**config.mk**
```make
export PLATFORM = asap7
export DESIGN_NAME = fetch_sequencer
export DESIGN_NICKNAME = d
export VERILOG_FILES = /design/src/rtl/quark_pkg.sv /design/src/rtl/tail_length.sv /design/src/rtl/fetch_sequencer.sv
export SDC_FILE = /design/constraint.sdc
export NUM_CORES = 1
export LEC_CHECK = 0
export ABC_CLOCK_PERIOD_IN_PS = 894
export BUFFER_PORTS_ARGS = -buffer_cell BUFx4_ASAP7_75t_R
export CAP_MARGIN = 20
export CORE_AREA = 1 1 11.9 12.1
export CORNER = TC
export CTS_CLUSTER_DIAMETER = 10
export DETAILED_ROUTE_END_ITERATION = 8
export DIE_AREA = 0 0 12.9 13.1
export GPL_TIMING_DRIVEN = 0
export HOLD_SLACK_MARGIN = 2.0
export PLACE_DENSITY = 0.89
export SLEW_MARGIN = 20
export SYNTH_ARGS = -nofsm -noshare
export SYNTH_HDL_FRONTEND = slang
export SYNTH_SLANG_ARGS = --single-unit
```
**constraint.sdc**
```tcl
# times in ps, capacitances in fF
create_clock -name clk -period 894 [get_ports clk]
set_clock_uncertainty 10 [all_clocks]
set_input_delay 178.8 -clock clk [delete_from_list [all_inputs] [get_ports clk]]
set_output_delay 178.8 -clock clk [all_outputs]
set_load 0.5 [all_outputs]
```
**src/rtl/quark_pkg.sv**
```systemverilog
// Shared fetch-path types and window geometry for the quark core.
package quark_pkg;

    typedef enum logic [2:0] {
        IDLE,
        FILL0,
        FILL1,
        RUN,
        HALT
    } fetch_state_e;

    localparam int WIN_NIBS  = 16;
    localparam int HALF_NIBS = 8;

endpackage

```
**src/rtl/tail_length.sv**
```systemverilog
// Instruction size decode from the head nibble; 0 marks an illegal encoding.
module tail_length (
    input  logic [3:0] nib_i,
    output logic [2:0] len_o
);

    always_comb begin
        len_o = 3'd0;
        if (nib_i[1:0] == 2'b00 || (nib_i[3] && !nib_i[1])) len_o = 3'd1;
        else if (nib_i == 4'b0001)                           len_o = 3'd2;
        else if (nib_i == 4'b0010)                           len_o = 3'd3;
        else if (nib_i == 4'b0011)                           len_o = 3'd4;
    end

endmodule

```
**src/rtl/fetch_sequencer.sv**
```systemverilog
// Sequences the two-word instruction window of core: fills ir0/ir1, issues one
// variable-length instruction per handshake and shifts the window past ir0.
module fetch_sequencer
    import quark_pkg::*;
#(
    parameter int AW = 30
) (
    input  logic          clk,
    input  logic          reset_n,
    input  logic          redirect,
    input  logic [AW-1:0] redirect_waddr,
    input  logic [2:0]    redirect_nib,
    output logic          mem_req,
    output logic [AW-1:0] mem_addr,
    input  logic          mem_ack,
    input  logic [31:0]   mem_rdata,
    input  logic [31:0]   ir0,
    input  logic [31:0]   ir1,
    input  logic [3:0]    pc,
    output logic [31:0]   ir0_next,
    output logic [31:0]   ir1_next,
    output logic          ir0_en,
    output logic          ir1_en,
    output logic [3:0]    pc_next,
    output logic          pc_en,
    output logic          issue_valid,
    input  logic          issue_ready,
    output logic [3:0]    issue_pc,
    output logic [2:0]    issue_len,
    output logic          issue_illegal
);

    localparam logic [4:0] HALF = 5'(HALF_NIBS);

    fetch_state_e  state_q, state_d;
    logic [AW-1:0] fa_q, fa_d;

    logic [4*WIN_NIBS-1:0] win;
    logic [3:0]            head;
    logic [2:0]            size;
    logic [4:0]            npc;
    logic                  legal;
    logic                  redir;
    logic                  hs;

    assign win   = {ir1, ir0};
    assign head  = win[{pc, 2'b00} +: 4];
    assign legal = (size != 3'd0);
    assign npc   = {1'b0, pc} + {2'b00, size};
    // A held reset must not leak redirect-driven loads to core.
    assign redir = redirect & reset_n;

    tail_length u_tail_length (
        .nib_i (head),
        .len_o (size)
    );

    always_comb begin
        state_d  = state_q;
        fa_d     = fa_q;
        mem_req  = 1'b0;
        mem_addr = '0;
        ir0_en   = 1'b0;
        ir0_next = '0;
        ir1_en   = 1'b0;
        ir1_next = '0;
        pc_en    = 1'b0;
        pc_next  = '0;

        // While ir1 is still arriving only heads wholly inside ir0 may go;
        // illegal heads are always presented so the consumer can halt on them.
        case (state_q)
            FILL1:   issue_valid = !legal || (npc < HALF);
            RUN:     issue_valid = 1'b1;
            default: issue_valid = 1'b0;
        endcase

        hs            = issue_valid & issue_ready;
        issue_pc      = issue_valid ? pc : 4'd0;
        issue_illegal = issue_valid & ~legal;
        issue_len     = !issue_valid ? 3'd0 : (legal ? size : 3'd1);

        case (state_q)
            FILL0: begin
                mem_req  = 1'b1;
                mem_addr = fa_q;
                if (mem_ack) begin
                    ir0_en   = 1'b1;
                    ir0_next = mem_rdata;
                    fa_d     = fa_q + AW'(1);
                    state_d  = FILL1;
                end
            end
            FILL1: begin
                mem_req  = 1'b1;
                mem_addr = fa_q;
                if (mem_ack) begin
                    ir1_en   = 1'b1;
                    ir1_next = mem_rdata;
                    fa_d     = fa_q + AW'(1);
                    state_d  = RUN;
                end
                if (hs) begin
                    if (!legal) begin
                        state_d = HALT;
                    end else begin
                        pc_en   = 1'b1;
                        pc_next = npc[3:0];
                    end
                end
            end
            RUN: begin
                if (hs) begin
                    if (!legal) begin
                        state_d = HALT;
                    end else if (npc < HALF) begin
                        pc_en   = 1'b1;
                        pc_next = npc[3:0];
                    end else begin
                        // npc is 8..11 here, so dropping bit 3 rebases into the new ir0
                        ir0_en   = 1'b1;
                        ir0_next = ir1;
                        pc_en    = 1'b1;
                        pc_next  = {1'b0, npc[2:0]};
                        state_d  = FILL1;
                    end
                end
            end
            default: ;
        endcase

        if (redir) begin
            ir0_en   = 1'b0;
            ir0_next = '0;
            ir1_en   = 1'b0;
            ir1_next = '0;
            pc_en    = 1'b1;
            pc_next  = {1'b0, redirect_nib};
            fa_d     = redirect_waddr;
            state_d  = FILL0;
        end
    end

    always_ff @(posedge clk or negedge reset_n) begin
        if (!reset_n) begin
            state_q <= IDLE;
            fa_q    <= '0;
        end else begin
            state_q <= state_d;
            fa_q    <= fa_d;
        end
    end

endmodule

```
* Word level (Yosys, flattened, before mapping)
Index checks and enable logic that the tools add are counted.
** Word-level totals
- Memory bits (writable) :: 0
- Output and inout bits :: 111
- Bits in registers :: 33
- Memories kept :: 0
- Word-level logic and storage cells :: 82
- Bits of input ports :: 138
- Latch bits :: 0
- ROM bits :: 0
** Operators by class
- Magnitude comparators :: 1
- $add $sub $neg :: 2
- Shifts and indexed selects :: 1
- Reduce and logical (&&, ||, !) cells :: 14
- Bitwise operators :: 4
- Multipliers :: 0
- Eq/ne operators :: 9
- Divide/modulo/power cells :: 0
- Mux-type cells :: 49
** Operators with widths (count)
- 2-to-1 mux 32 bit :: 7
- 2-to-1 mux 30 bit :: 4
- one-hot mux 32 bit (2 select lines) :: 1
- variable part select 64 x 7 -> 4 bit :: 1
- 2-to-1 mux 3 bit :: 14
- adder 30 x 1 -> 30 bit (second input constant) :: 1
- 2-to-1 mux 4 bit :: 7
- 2-to-1 mux 1 bit :: 12
- one-hot mux 3 bit (3 select lines) :: 1
- equality test 4 x 2 -> 1 bit (second input constant) :: 2
- one-hot mux 4 bit (2 select lines) :: 1
- equality test 3 x 2 -> 1 bit (second input constant) :: 2
- inequality test 3 bit (second input constant) :: 2
- adder 4 x 3 -> 5 bit :: 1
- less-than comparator 5 x 4 -> 1 bit (second input constant) :: 1
- equality test 4 x 1 -> 1 bit (second input constant) :: 1
- inequality test 4 bit (second input constant) :: 1
- one-hot mux 1 bit (2 select lines) :: 2
- AND reduction 4 bit :: 1
- nonzero test 2 bit :: 2
- nonzero test 4 bit :: 1
- OR reduction 2 bit :: 2
- AND 1 bit :: 3
- equality test 3 x 1 -> 1 bit (second input constant) :: 1
- 7 further kinds :: 9

* Logic depth before layout (Yosys ltp)
- Word-level depth :: 14
- Mapped depth :: 12
- Gate-level depth less buffers :: 10

* Modules after synthesis
From an unflattened synthesis, not the netlist that was laid out.
** Second synthesis, totals
- Cell total of the unflattened synthesis :: 565
- Area, all modules :: 62.344 um^2
** Modules (own cells, without submodules)
- fetch_sequencer :: cells an instance 558, sequential area each 12.510 um^2, instances 1, area an instance 61.542 um^2
- tail_length :: cells an instance 7, sequential area each 0.000 um^2, instances 1, area an instance 0.802 um^2

* Least setup slack after synthesis
Ideal clock, no wire load.
- Path kind :: input to output
- Start :: in pc[0]
- End :: out ir0_next[10]
- Cell stages on the path :: 12
- Buffers on the path :: 3
- Slack :: 154.7 ps
- Arrival :: 550.5 ps
- Data required time :: 705.2 ps
- Cell sequence :: BUFx2 BUFx2 OA211x2 OR3x1 AND3x1 OA21x2 AO21x1 OA211x2 AOI211x1 AND2x2 BUFx2 AO32x1
** On the way
- Longest elaborated chain between the ends :: 14
- Elaborated cells on any way between the ends :: 24
- Classes of those cells :: add/sub: 1; order compare: 1; eq/ne: 3; shift: 1; mux: 10; bitwise: 1; reduce/logical: 7
** Ends and longest elaborated chain
- start, declared :: line fetch_sequencer.sv:19 : input logic [3:0] pc,
- variable part select 64 x 7 -> 4 bit :: line fetch_sequencer.sv:47 : assign head = win[{pc, 2'b00} +: 4];
- equality test 4 x 2 -> 1 bit :: line tail_length.sv:12 : else if (nib_i == 4'b0011) len_o = 3'd4;
- 2-to-1 mux 3 bit :: line tail_length.sv:12
- 2-to-1 mux 3 bit :: line tail_length.sv:11 : else if (nib_i == 4'b0010) len_o = 3'd3;
- 2-to-1 mux 3 bit :: line tail_length.sv:10 : else if (nib_i == 4'b0001) len_o = 3'd2;
- 2-to-1 mux 3 bit :: line tail_length.sv:9 : if (nib_i[1:0] == 2'b00 || (nib_i[3] && !nib_i[1])) len_o = 3'd1;
- adder 4 x 3 -> 5 bit / nonzero test 3 bit (equally long branches) :: line fetch_sequencer.sv:49, fetch_sequencer.sv:48
- less-than comparator 5 x 4 -> 1 bit / zero test 1 bit (equally long branches)
- logical OR 1 bit :: line fetch_sequencer.sv:73 : FILL1: issue_valid = !legal || (npc < HALF);
- one-hot mux 1 bit (2 select lines) :: line fetch_sequencer.sv:72 : case (state_q)
- AND 1 bit :: line fetch_sequencer.sv:78 : hs = issue_valid & issue_ready;
- 2-to-1 mux 32 bit (*) :: line fetch_sequencer.sv:113 : if (hs) begin
- one-hot mux 32 bit (2 select lines) (*) :: line fetch_sequencer.sv:83 : case (state_q)
- 2-to-1 mux 32 bit (*) :: line fetch_sequencer.sv:132 : if (redir) begin
- end, declared :: line fetch_sequencer.sv:20 : output logic [31:0] ir0_next,
Every way passes the cells marked *; elsewhere a longest branch is shown, timed or not.

* Final worst setup path
- Start :: in pc[2]
- End :: out ir0_next[8]
Same word-level chain as after synthesis.

==> summary.md <==
| Metric | Value |
|---|---|
| Max Freq | 1210 MHz |
| Fin. Hold Viols | 0 |
| Cell Count, Final, Fillers Out | 885 |
| Drt via density | 7.55 |
| Die Footprint | 169 um^2 |
| Num CTS Buffers | 5 |
| HP Start | fa_q[2] |
| DRC | 0 |
| Switch share | 0.398 |
| Mapped cell area | 58.8 um^2 |
| Die W | 12.9 um |
| Most frequent cells in the layout | 250 x BUFx4, 50 x AND3x1, 49 x BUFx2 |
| Synth Register Bits | 33 |
| WHS Endpoint | fa_q[2] |
| Max-cap violation count | 0 |
| Final ANT Viol Nets | 0 |
| Routed vias | 6686 |
| Hold Buf Count CTS | 0 |
| Pwr Total | 0.390 mW |
| Global route overflow | 0 |
| # setup viols final | 0 |
| Crit end category | primary output |
| H-tree depth | 2 |
| Worst path required time | 705 ps |
| DPL Wire Length | 1830 um |
| Slew @ Worst Pin | 102 ps |
| # resized after CTS | 0 |
| Synth warn | 1 |
| Nets@finish | 943 |
| Rows | 40 |
| Die Span Y | 13.1 um |
| Netlist cell types | 34 |
| Iter 0 DRT Violations | 219 |
| VDD IR-drop max | 3.70 mV |
| First-pass GRT wire length | 3340 um |
| Status | finished clean |
| Power per cell area | 4410 mW/mm^2 |
| WL/cell | 2.46 um |
| Reg power frac | 0.199 |
| RSZ-0062 raised after global routing | false |
| Cells after synthesis | 520 |
| Pleak | 82.5 nW |
| Max Slew Vio Count | 0 |
| WL final | 2180 um |
| Starting Density | 0.502 |
| Cells on Worst Hold Path | 2 |
| CTS tree | built |
| Net Switching | 0.155 mW |
| Total length of routed M3 wires | 1050 um |
| Clock network power share | 0.079 |
| Crit path kind | in -> out |
| R2R Setup Slk | 350 ps |
| Commonest non-fill, non-tap cell in the layout | BUFx4 |
| Combinational power share | 0.722 |
| Share of cells above drive strength 1 | 0.542 |
| Crit share post-route | 0.927 |
| CTS Buffer Depth | 2 |
| Sink Count | 33 |
| M4 WL | 389 um |
| IO Pins | 249 |
| Sequential area share after synthesis | 0.213 |
| Int Pwr | 0.235 mW |
| WP data arrival | 640 ps |
| Avg Cell Area, Syn | 0.113 um^2 |
| Slew headroom | 0.681 |
| Port bufs | 245 |
| Vias in the first global route | 6604 |
| Crit Path Max Fanout | 10 |
| Core footprint | 117 um^2 |
| P&R area growth vs syn | 50.3% |
| Capturing point of the worst reg2reg path | fa_q[28] |
| Worst-path clk slew | 21 ps |
| Root buffer cell | BUFx4 |
| Worst R2R Start | fa_q[0] |
| Final Critical Period | 829 ps |
| Post-DP Area | 87.6 um^2 |
| Antenna cells | 0 |
| RD Place Congestion | 0.623 |
| Reg2reg path depth | 10 |
| Later-pin clock latency in the skew report | 56 ps |
| DRT M2 WL | 609 um |
| Setup TNS | 0 ps |
| Global-route usage over all layers | 0.156 |
| Largest net degree at the start of global routing | 43 |
| Hold crit path type | reg -> reg |
| Post-Layout Inst Area | 88.4 um^2 |
| # Post-CTS Setup Buffers | 0 |
| CP Launch Type | input pin |
| Drt first pass iters | 6 |
| Cell total after placement | 877 |
cell usage after synthesis:
library cell	instances	share of area
OA21x2	37	0.064
BUFx2	48	0.059
OAI22x1	1	0.0025
AO22x1	4	0.0089
XNOR2x2	10	0.027
AOI21x1	8	0.016
OA211x2	38	0.075
AO221x1	5	0.012
DFFASRHQNx1	33	0.21
OA33x2	2	0.0050
INVx1	45	0.033
NAND2x1	42	0.062
OR3x1	24	0.036
FAx1	1	0.0035
AO21x1	15	0.022
AO31x2	2	0.0079
OA31x2	1	0.0037
XOR2x2	4	0.011
AND3x1	50	0.074
INVx2	1	0.00099
NAND3x1	1	0.0027
OR2x2	21	0.031
TIELOx1	1	0.00074
OA22x2	1	0.0025
AND2x2	17	0.025
AO32x1	43	0.085
AO21x2	1	0.0017
NOR2x1	30	0.045
AOI211x1	3	0.0089
OAI21x1	17	0.034
OR5x1	5	0.0099
OR4x1	5	0.0087
AND4x1	3	0.0052
TIEHIx1	1	0.00074
state kept, by name, indices dropped and copies added, names as in the netlist:
signal,cells
fa_q,30
state_q,3
metrics by stage:
stage               utilization  hold slack [ps]  setup WS [ps]
floorplan                     -             63.8            155
global placement          0.747             65.3           75.3
detailed placement        0.747             68.4           72.9
CTS                       0.754             68.3           71.7
global route              0.754             69.4           56.2
finish                    0.754             68.8           64.9
power by group through the flow:
stage / clock, mW / sequential, mW / combinational (mW)
global placement: 0 / 0.0778 / 0.276
CTS: 0.0306 / 0.0774 / 0.281
global route: 0.0321 / 0.0788 / 0.293
finish: 0.0307 / 0.0777 / 0.282
floorplan: 0 / 0.0760 / 0.160
detailed placement: 0 / 0.0787 / 0.280
worst max-delay path, cell delays in order:
cell	delay (ps)
BUFx4	24
INVx1	14
BUFx2	34
OA211x2	46
OA21x2	24
OA22x2	30
OA21x2	27
AO21x1	44
OA211x2	58
AOI211x1	28
AND2x2	35
BUFx2	34
AO32x1	32
BUFx4	25
layout make-up:
type	instances	area, um^2
multi-input combinational	391	40.7
fill	603	28.8
timing repair buffer	245	25.0
sequential	33	12.5
buffer	48	3.50
tap	80	2.33
inverter	46	2.03
tie	34	1.49
clock buffer	7	0.758
clock inverter	1	0.0729
routing by layer:
metal,vias to the layer above,global-route usage
M7,-,0
M6,0,0
M5,2,0.0480
M4,127,0.0862
M3,723,0.328
M2,3403,0.299
M1,2431,-
cell families after synthesis:
kind of cell,share of synthesized area
AOI/OAI and AO/OA,0.350
xor gates and xnor gates,0.0382
adders and majority gates,0.00347
buffers and inverters,0.0939
DFF,0.213
other,0.00149
and+or+nand+nor,0.300
worst max-delay path by stage:
stage | start | to | cells after the start
2_1_floorplan | pc[0] | ir0_next[10] | 12
3_3_place_gp | pc[2] | ir0_next[15] | 14
3_5_place_dp | pc[2] | ir0_next[28] | 14
4_1_cts | pc[2] | ir0_next[28] | 14
5_1_grt | pc[2] | ir0_next[30] | 14
6_report | pc[2] | ir0_next[8] | 14
Power figures use the tool's default switching activity.
